**config.mk**
```make
export PLATFORM = ihp-sg13g2
export DESIGN_NAME = ysyx_22041207_pipe_ctrl
export DESIGN_NICKNAME = d
export VERILOG_FILES = /design/src/rtl/ysyx_22041207_pipe_ctrl.sv
export SDC_FILE = /design/constraint.sdc
export NUM_CORES = 1
export LEC_CHECK = 0
export ABC_AREA = 0
export BUFFER_PORTS_ARGS = -buffer_cell sg13g2_buf_4
export CAP_MARGIN = 40
export CORE_AREA = 35 35 98 101
export DETAILED_ROUTE_END_ITERATION = 12
export DIE_AREA = 0 0 133 136
export PLACE_DENSITY = 0.7
export SLEW_MARGIN = 20
export SYNTH_ARGS = -nofsm -noshare
export SYNTH_HDL_FRONTEND = slang
export SYNTH_SLANG_ARGS = --single-unit
```
**constraint.sdc**
```tcl
create_clock -name clk -period 1.65 [get_ports clk]
set_input_delay 0.4125 -clock clk [delete_from_list [all_inputs] [get_ports clk]]
set_output_delay 0.4125 -clock clk [all_outputs]
set_load 0.02 [all_outputs]
```
**src/rtl/ysyx_22041207_pipe_ctrl.sv**
```systemverilog
// Hazard/sequencing controller: hold and flush controls for the 5-stage pipeline registers.
// Optional perf counters are enabled with `define YSYX_22041207_PIPE_PERF_EN.
module ysyx_22041207_pipe_ctrl #(
    parameter int LOAD_LAT = 1,
    parameter int CNT_W    = 3
) (
    input  logic        clk,
    input  logic        rst_n,
    input  logic [4:0]  id_rs1,
    input  logic [4:0]  id_rs2,
    input  logic        id_use_rs1,
    input  logic        id_use_rs2,
    input  logic [4:0]  ex_rd,
    input  logic        ex_is_load,
    input  logic        ex_mc_start,
    input  logic        ex_mc_done,
    input  logic        ex_redirect,
    input  logic        mem_wait,
    output logic        pc_hold,
    output logic        if_id_bubble,
    output logic        if_id_flush,
    output logic        id_ex_bubble,
    output logic        id_ex_flush,
    output logic        ex_mem_bubble,
    output logic        ex_mem_flush,
    output logic        mem_wb_flush,
    output logic [31:0] perf_stall_cnt,
    output logic [31:0] perf_flush_cnt
);

    typedef enum logic [1:0] {RUN, LDU, MCW} state_t;

    state_t             state_reg, state_next;
    logic [CNT_W-1:0]   ldu_cnt_reg, ldu_cnt_next;
    logic               redir_pend_reg, redir_pend_next;
    logic               mc_done_seen_reg, mc_done_seen_next;
    logic               hz;
    logic               redir_svc;

    assign hz = ex_is_load && (ex_rd != 5'd0) &&
                ((id_use_rs1 && (id_rs1 == ex_rd)) || (id_use_rs2 && (id_rs2 == ex_rd)));

    always_ff @(posedge clk or negedge rst_n) begin
        if (!rst_n) begin
            state_reg        <= RUN;
            ldu_cnt_reg      <= '0;
            redir_pend_reg   <= 1'b0;
            mc_done_seen_reg <= 1'b0;
        end else begin
            state_reg        <= state_next;
            ldu_cnt_reg      <= ldu_cnt_next;
            redir_pend_reg   <= redir_pend_next;
            mc_done_seen_reg <= mc_done_seen_next;
        end
    end

    always_comb begin
        state_next        = state_reg;
        ldu_cnt_next      = ldu_cnt_reg;
        redir_pend_next   = redir_pend_reg;
        mc_done_seen_next = mc_done_seen_reg;
        redir_svc         = 1'b0;
        pc_hold           = 1'b0;
        if_id_bubble      = 1'b0;
        if_id_flush       = 1'b0;
        id_ex_bubble      = 1'b0;
        id_ex_flush       = 1'b0;
        ex_mem_bubble     = 1'b0;
        ex_mem_flush      = 1'b0;
        mem_wb_flush      = 1'b0;

        if (!rst_n) begin
            // Drain the whole pipeline while reset is held.
            if_id_flush  = 1'b1;
            id_ex_flush  = 1'b1;
            ex_mem_flush = 1'b1;
            mem_wb_flush = 1'b1;
        end else if (mem_wait) begin
            pc_hold       = 1'b1;
            if_id_bubble  = 1'b1;
            id_ex_bubble  = 1'b1;
            ex_mem_bubble = 1'b1;
            mem_wb_flush  = 1'b1;
            if (ex_redirect) redir_pend_next   = 1'b1;
            if (ex_mc_done)  mc_done_seen_next = 1'b1;
        end else begin
            case (state_reg)
                RUN: begin
                    // A start that completes in the same cycle never enters the wait state.
                    if (ex_mc_start && !ex_mc_done) begin
                        state_next   = MCW;
                        pc_hold      = 1'b1;
                        if_id_bubble = 1'b1;
                        id_ex_bubble = 1'b1;
                        ex_mem_flush = 1'b1;
                        if (ex_redirect) redir_pend_next = 1'b1;
                    end else if (ex_redirect || redir_pend_reg) begin
                        if_id_flush     = 1'b1;
                        id_ex_flush     = 1'b1;
                        redir_pend_next = 1'b0;
                        redir_svc       = 1'b1;
                    end else if (hz) begin
                        pc_hold      = 1'b1;
                        if_id_bubble = 1'b1;
                        id_ex_flush  = 1'b1;
                        if (LOAD_LAT > 1) begin
                            state_next   = LDU;
                            ldu_cnt_next = CNT_W'(LOAD_LAT - 1);
                        end
                    end
                end
                LDU: begin
                    if (ex_redirect || redir_pend_reg) begin
                        if_id_flush     = 1'b1;
                        id_ex_flush     = 1'b1;
                        redir_pend_next = 1'b0;
                        redir_svc       = 1'b1;
                        state_next      = RUN;
                        ldu_cnt_next    = '0;
                    end else begin
                        pc_hold      = 1'b1;
                        if_id_bubble = 1'b1;
                        id_ex_flush  = 1'b1;
                        ldu_cnt_next = ldu_cnt_reg - CNT_W'(1);
                        if (ldu_cnt_reg <= CNT_W'(1)) state_next = RUN;
                    end
                end
                MCW: begin
                    pc_hold      = 1'b1;
                    if_id_bubble = 1'b1;
                    id_ex_bubble = 1'b1;
                    ex_mem_flush = 1'b1;
                    if (ex_redirect) redir_pend_next = 1'b1;
                    if (ex_mc_done || mc_done_seen_reg) begin
                        state_next        = RUN;
                        mc_done_seen_next = 1'b0;
                    end
                end
                default: state_next = RUN;
            endcase
        end
    end

`ifdef YSYX_22041207_PIPE_PERF_EN
    logic [31:0] perf_stall_reg;
    logic [31:0] perf_flush_reg;

    always_ff @(posedge clk or negedge rst_n) begin
        if (!rst_n) begin
            perf_stall_reg <= '0;
            perf_flush_reg <= '0;
        end else begin
            if (pc_hold && (perf_stall_reg != 32'hFFFF_FFFF))
                perf_stall_reg <= perf_stall_reg + 32'd1;
            if (redir_svc && (perf_flush_reg != 32'hFFFF_FFFF))
                perf_flush_reg <= perf_flush_reg + 32'd1;
        end
    end

    assign perf_stall_cnt = perf_stall_reg;
    assign perf_flush_cnt = perf_flush_reg;
`else
    assign perf_stall_cnt = 32'd0;
    assign perf_flush_cnt = 32'd0;
`endif

endmodule

```
==> After elaboration in Yosys (flattened, before gate mapping) <==
Cells that the tools add are included.
{ "classes": {"n_lt_le_gt_ge": 1, "reduce_logical": 18, "mux": 41, "bitwise_logic": 1, "eq_ne": 8, "addsub": 1} }
{ "op_table": {"columns": ["op", "n"], "rows": [
  ["$mux 1", 30],
  ["$eq 5x5->1", 2],
  ["$mux 2", 4],
  ["$ne 2x2->1 const B", 3],
  ["$pmux 1 s2", 3],
  ["$pmux 1 s3", 2],
  ["$pmux 2 s3", 1],
  ["$logic_and 1x1->1", 5],
  ["$reduce_and 5->1", 1],
  ["$reduce_bool 5->1", 1],
  ["$reduce_and 4->1", 1],
  ["$reduce_bool 2->1", 2],
  ["$reduce_bool 4->1", 1],
  ["$le 3x1->1 const B", 1],
  ["$logic_or 1x1->1", 3],
  ["$mux 3", 1],
  ["$ne 3x3->1 const B", 1],
  ["$reduce_and 3->1", 1],
  ["$sub 3x1->3 const B", 1],
  ["$eq 2x1->1 const B", 1],
  ["$eq 2x2->1 const B", 1],
  ["$logic_not 2->1", 1],
  ["$reduce_and 2->1", 1],
  ["$logic_not 1->1", 1],
  ["$not 1->1", 1]
]} }
{ "word_totals": {"reg_bits": 7, "out_inout_bits": 72, "wordCells": 74, "input_bits": 24} }

==> Depth between registers and ports, before layout <==
Gate-level depths: netlist (run 1).
{ "logic_depth": {"word_depth": 10, "mapped_depth": 5} }

==> Worst setup path after synthesis (run 1) <==
Ideal clock, no wire load.
{ "synth_path": {"kind": "input to output", "startpoint": "input id_rs2[3]", "endpoint": "output pc_hold", "t_arrival_ns": 1.157, "stages": 5, "required_ns": 1.237, "path_buffers": 1, "path_slack_ns": 0.081, "cell_sequence": "xor2_1 -> nor4_2 -> a22oi_1 -> o21ai_1 -> buf_1"} }
{ "synth_via": {"elab_chain_cells": 10} }
{ "synth_rtl": {"columns": ["item", "line", "source"], "rows": [
  ["start: declaration", "10", "input logic [4:0] id_rs2,"],
  ["$eq 5x5->1", "41", "((id_use_rs1 && (id_rs1 == ex_rd)) || (id_use_rs2 && (id_rs2 == ex_rd)));"],
  ["$logic_and 1x1->1", "41", null],
  ["$logic_or 1x1->1", "41", null],
  ["$logic_and 1x1->1", "40", "assign hz = ex_is_load && (ex_rd != 5'd0) &&"],
  ["$mux 1 (3 in series)", null, null],
  ["$pmux 1 s3", null, null],
  ["$mux 1 (2 in series)", null, null],
  ["end: declaration", "19", "output logic pc_hold,"]
]} }
No other way between the ends.

==> Worst setup path in the final report (run 1) <==
{ "layout_path": {"startpoint": "input ex_rd[2]", "endpoint": "output pc_hold"} }
{ "layout_via": {"elab_chain_cells": 10, "elab_cells_between_ends": 14, "classes_between": "eq/ne: 2; mux: 6; reduce/logical: 6"} }
{ "layout_rtl": {"columns": ["item", "line", "source"], "rows": [
  ["start: declaration", "13", "input logic [4:0] ex_rd,"],
  ["$eq 5x5->1", "41", null],
  ["$logic_and 1x1->1", "41", null],
  ["$logic_or 1x1->1", "41", null],
  ["$logic_and 1x1->1 (*)", "40", null],
  ["$mux 1 (*)", "102", "end else if (hz) begin"],
  ["$mux 1 (*)", "97", "end else if (ex_redirect || redir_pend_reg) begin"],
  ["$mux 1 (*)", "90", "if (ex_mc_start && !ex_mc_done) begin"],
  ["$pmux 1 s3 (*)", "87", "case (state_reg)"],
  ["$mux 1 (*)", "78", "end else if (mem_wait) begin"],
  ["$mux 1 (*)", "72", "if (!rst_n) begin"]
]} }
Every way passes the cells marked *; elsewhere a longest branch is shown, timed or not.

==> results of run 1 <==
## per-layer routing
layer / wire length, um / up-vias
Metal2: 3104 / 219
Metal5: 0 / -
Metal4: 0 / 0
Metal3: 1997 / 0
Metal1: - / 308
## metrics by stage
stage	hold slack (ns)	area, um^2	utilization (%)
after floorplan	0.2764	1586	-
after global placement	0.2910	1562	41.08
after detailed placement	0.2940	1562	41.08
after CTS	0.3036	1595	41.94
after global routing	0.3186	1595	41.94
final	0.3021	1595	41.94
## logic make-up after synthesis
logic type	share of synthesized area, %
simple gates	17.36
flops	13.02
buf+inv	45.50
other cells	0.6431
xor+xnor	12.86
compound gates	10.61
## power by group
part | switching, mW | internal [mW]
Combinational | 0.121 | 0.0662
Clock | 0.0234 | 0.0372
Sequential | 0.00712 | 0.115
Total | 0.152 | 0.218
## worst max-delay path, cell delays in order
cell and delay [ns]:
buf_4 0.07, xor2_1 0.11, nor4_2 0.14, a22oi_1 0.12
o21ai_1 0.15, buf_4 0.14
## cells in the final DEF (no fill, tap or decap), types with 2 or more instances in the layout
master    Yosys  routed
dfrbpq_1      3       3
tielo         1      64
nor2_1        4       4
nand2b_1      4       4
nand2_1       2       2
inv_1         6       7
o21ai_1       9       9
a21oi_1       3       3
xnor2_1       2       2
xor2_1        8       8
and2_1        4       4
buf_2         1       3
buf_4         0      31
nor4_2        2       2
## final timing paths
kind / startpoint / to / slack [ns]
worst max-delay path: ex_rd[2] / pc_hold / 0.10
worst min-delay path: mc_done_seen_reg / mc_done_seen_reg / 0.30
worst max register to register: state_reg[1] / redir_pend_reg / 0.96
worst min register to register: mc_done_seen_reg / mc_done_seen_reg / 0.30
max in group asynchronous: rst_n / redir_pend_reg / 0.98
min in group asynchronous: rst_n / state_reg[1] / 0.65
## layout make-up
type / count / area share, %
inverters: 6 / 2.048
repair buffers: 32 / 28.67
clock inverters: 1 / 0.3413
multi-input cells: 42 / 28.90
tie cells: 64 / 29.12
flip-flops and latches: 3 / 9.215
clock buffers: 3 / 1.706
==> flow_summary.json, run 1 <==
{
  "grt_pass1_wl_mm": 6.379,
  "cp-start-kind": "input port",
  "numCtsBuffers": 3,
  "drt_iter0_drc": 7,
  "synth.most_common_cell": "buf_1",
  "power_density_nw_per_um2": 231.9,
  "worst_setup_path_end_kind": "primary output",
  "holdPathStages": 2,
  "cp_max_fo": 3,
  "dieWidth_um": 133,
  "fin_ws_ns": 0.1004,
  "busiest_layer": "Metal2",
  "fin_cells": 151,
  "fill_cells": 269,
  "viasPerCell": 3.490,
  "gp_congestion": 0.5647,
  "crit_type": "input port to primary output",
  "nWellTaps": 0,
  "ys.flop_type": "dfrbpq_1",
  "yosysTopAreaCellShare_pct": 41.80,
  "rsz0062_at_grt": "no",
  "tightestPinTransition_ns": 0.1639,
  "start_util_pct": 29.68,
  "crit_arrival_ns": 1.14,
  "cts_setup_buffers": 0,
  "drtAntennaViolNets": 0,
  "antenna_cells": 0,
  "use_metal4_pct": 0,
  "avgSynthCellArea_um2": 9.564,
  "r2r_cells": 3,
  "grt_pass1_vias": 610,
  "slew_violations": 0,
  "maxCapViolations": 0,
  "finalSetupViolCount": 0,
  "peakVddDrop_mv": 1.055,
  "yosysWarnings": 1,
  "worst_clock_skew_ns": 0.001744,
  "nets": 176,
  "setup_tns_ns": 0,
  "rows": 16,
  "synth_top_cell_by_area": "buf_1",
  "area_delta_synth_final_pct": 41.32,
  "required_ns": 1.24,
  "grt_max_degree": 8,
  "cts_sinks": 3,
  "groute.usage.overall_pct": 3.730,
  "first_pass_iters": 2,
  "port_buffers": 31,
  "drt_wl_total_mm": 5.101,
  "netlist_area_um2": 1129,
  "p_leak_nw": 141.3,
  "drc_errors": 0,
  "multi_input_comb_area_um2": 460.9,
  "ctsResizeCount": 0,
  "drv_fanout": 0,
  "drive_gt1_share_pct": 24.50,
  "synth_top_cells_by_area": "buf_1 42%, dfrbpq_1 13%, xor2_1 10%",
  "maxSlewHeadroom_pct": 93.46,
  "post-route-period-util_pct": 93.91,
  "hold_path.class": "register to register",
  "ys_types": 18,
  "grt_antenna_before_repair": 0,
  "finalPower_mw": 0.3698,
  "status": "finished clean",
  "cts_tree": "built",
  "dpl.cell_count": 147,
  "overflow": 0,
  "ios": 96,
  "cts_hold_buf": 0,
  "routed-via-count": 527,
  "syn_inst": 118,
  "use_metal2_pct": 9.914,
  "htree_levels": 1,
  "cts_root_buffer": "buf_2",
  "path_clk_slew_ns": 0.03,
  "final-seq-area_um2": 147.0,
  "ys_top_cells_by_count": "65 x buf_1, 9 x o21ai_1, 8 x xor2_1",
  "fin_crit_ns": 1.550,
  "dp_slack_ns": 0.09050,
  "hold_violations": 0,
  "ys_seq_elements": 3,
  "clk_path_buf_depth": 2,
  "dp_hpwl_mm": 4.908,
  "synth_seq_area_share_pct": 13.02,
  "die_h_um": 136,
  "timing.fmax_ghz": 0.6453,
  "use_metal3_pct": 5.531,
  "clock_latency_ns": 0.14,
  "detail_route.wl_per_cell_um": 33.78,
  "coreArea_um2": 3803,
  "die_area_um2": 18090
}
(Power assumes the default switching activity.)
==> run 2, diff against run 1 <==
--- a/config.mk
+++ b/config.mk
@@ -11,6 +11,7 @@
 export CORE_AREA = 35 35 98 101
 export DETAILED_ROUTE_END_ITERATION = 12
 export DIE_AREA = 0 0 133 136
+export MAX_ROUTING_LAYER = Metal4
 export PLACE_DENSITY = 0.7
 export SLEW_MARGIN = 20
 export SYNTH_ARGS = -nofsm -noshare
==> run 2 against run 1 <==
  * Combinational power hardly changed
  * Non-clock buffer count stayed put
  * Via count is 0.19% lower
  * Sequential share of layout area stayed put
  * Clock power is 1% higher
  * Maximum frequency hardly changed
  * Power is 0.16% higher
  * First-iteration DRC count is 14% lower
  * Global-route usage is 1.4 points higher
  * Cell area stayed put
  * Critical endpoint unchanged
==> flow_summary.json, run 2 (synthesized netlist as in run 1, its figures left out) <==
{
  "status": "finished clean",
  "drtAntennaViolNets": 0,
  "required_ns": 1.24,
  "cts_root_buffer": "buf_2",
  "start_util_pct": 29.68,
  "rows": 16,
  "crit_start": "ex_rd[2]",
  "cts_sinks": 3,
  "fin_crit_ns": 1.550,
  "die_area_um2": 18090,
  "first_pass_iters": 4,
  "dieWidth_um": 133,
  "coreArea_um2": 3803,
  "setup_tns_ns": 0,
  "hold_path.class": "register to register",
  "crit_type": "input port to primary output",
  "finalSetupViolCount": 0,
  "viasPerCell": 3.483,
  "drv_fanout": 0,
  "p_seq_share_pct": 32.9,
  "cts_tree": "built",
  "drc_errors": 0,
  "slew_violations": 0,
  "cp_slowest_cell": "o21ai_1",
  "dp_hpwl_mm": 4.908,
  "metal2Wirelength_mm": 3.128,
  "p_int_mw": 0.2179,
  "dr_wl_metal3_mm": 1.991,
  "htree_levels": 1,
  "worst_clock_skew_ns": 0.004013,
  "clk_path_buf_depth": 2,
  "timing.rr.end": "redir_pend_reg",
  "cts_hold_buf": 0,
  "crit_arrival_ns": 1.14,
  "area_delta_synth_final_pct": 41.32,
  "p_switching_mw": 0.1523,
  "grt_pass1_wl_mm": 6.400,
  "numCtsBuffers": 3,
  "r2r_slack_ns": 0.95,
  "worst_setup_path_end_kind": "primary output",
  "maxCapViolations": 0,
  "cp-endpoint": "pc_hold",
  "path_clk_slew_ns": 0.03,
  "antenna_cells": 0,
  "nWellTaps": 0,
  "final-seq-area_um2": 147.0,
  "mostFrequentLayoutCells": "64 x tielo, 31 x buf_4, 9 x o21ai_1",
  "clkPwrFrac_pct": 16.6,
  "r2r-start": "state_reg[1]",
  "ctsResizeCount": 0,
  "timing.fmax_ghz": 0.6454,
  "drt_iter0_drc": 6,
  "fill_cells": 269,
  "p_leak_nw": 141.3,
  "grt_antenna_before_repair": 0,
  "rsz0062_at_grt": "no",
  "drt_wl_total_mm": 5.126,
  "port_buffers": 31,
  "crit_top_cell": "buf_4",
  "p_comb_share_pct": 50.5,
  "routed-via-count": 526,
  "metal4_length_um": 5,
  "r2r_cells": 3,
  "grt_max_degree": 8,
  "detail_route.wl_per_cell_um": 33.95,
  "hold_violations": 0,
  "cp-start-kind": "input port",
  "die_h_um": 136,
  "peakVddDrop_mv": 1.054,
  "multi_input_comb_area_um2": 460.9,
  "tightestPinTransition_ns": 0.1625,
  "max_stage_delay_ns": 0.15,
  "power_density_nw_per_um2": 232.2,
  "cp_max_fo": 3,
  "gp_congestion": 0.7046,
  "crit_chain": "buf_4, xor2_1, nor4_2, a22oi_1, o21ai_1, buf_4",
  "drive_gt1_share_pct": 24.50,
  "mostFrequentLayoutCell": "tielo",
  "groute.usage.overall_pct": 5.175,
  "p_sw_share_pct": 41.13,
  "clock_latency_ns": 0.14,
  "ios": 96,
  "cts_setup_buffers": 0,
  "nets": 176,
  "overflow": 0,
  "finalPower_mw": 0.3704,
  "maxSlewHeadroom_pct": 93.52,
  "grt_pass1_vias": 613,
  "post-route-period-util_pct": 93.91
}
-- run 2: cell counts in the layout (fill, tap and decap cells not counted) --
No cell type changed its count.
-- run 2: worst min path at each step --
stage,from,end,slack (ns),cells past startpoint
CTS,mc_done_seen_reg,mc_done_seen_reg,0.30,2
global placement,mc_done_seen_reg,mc_done_seen_reg,0.29,2
global route,mc_done_seen_reg,mc_done_seen_reg,0.32,2
floorplan,mc_done_seen_reg,mc_done_seen_reg,0.28,2
finish,mc_done_seen_reg,mc_done_seen_reg,0.30,2
detailed placement,mc_done_seen_reg,mc_done_seen_reg,0.29,2
-- run 2: through the flow --
stage | area, um^2 | utilization, % | hold slack, ns | worst slack [ns] | instances
4_1_cts | 1595 | 41.94 | 0.3036 | 0.08644 | 151
2_1_floorplan | 1586 | - | 0.2764 | 0.08100 | 181
3_5_place_dp | 1562 | 41.08 | 0.2940 | 0.09050 | 147
3_3_place_gp | 1562 | 41.08 | 0.2910 | 0.09638 | 147
6_report | 1595 | 41.94 | 0.3043 | 0.1005 | 151
5_1_grt | 1595 | 41.94 | 0.3186 | 0.01857 | 151
-- run 2: worst max-delay path: cells and delay by family --
family	cells	cell delay (ns)
AO/OA/AOI/OAI	2	0.27
XOR/XNOR	1	0.11
buffers and inverters	2	0.21
AND/OR/NAND/NOR	1	0.14
-- run 2: routing by layer --
| metal | vias to the layer above | part of all wire (%) | GRT usage, % |
|---|---|---|---|
| Metal5 | - | 0 | - |
| Metal2 | 216 | 61 | 9.888 |
| Metal1 | 308 | - | - |
| Metal4 | 0 | 0.098 | 0 |
| Metal3 | 2 | 39 | 5.531 |
-- run 2: power groups by stage --
stage	registers, mW	logic [mW]	clock network, mW
after floorplan	0.120	0.142	0
after CTS	0.122	0.176	0.0629
final	0.122	0.187	0.0616
after detailed placement	0.122	0.175	0
after global placement	0.122	0.174	0
after global routing	0.122	0.207	0.0689
-- run 2: area by class of cell --
type,count,share of cell area [%]
Tie cell,64,29.12
Timing Repair Buffer,32,28.67
Inverter,6,2.048
Sequential cell,3,9.215
Clock inverter,1,0.3413
Multi-Input combinational cell,42,28.90
Clock buffer,3,1.706
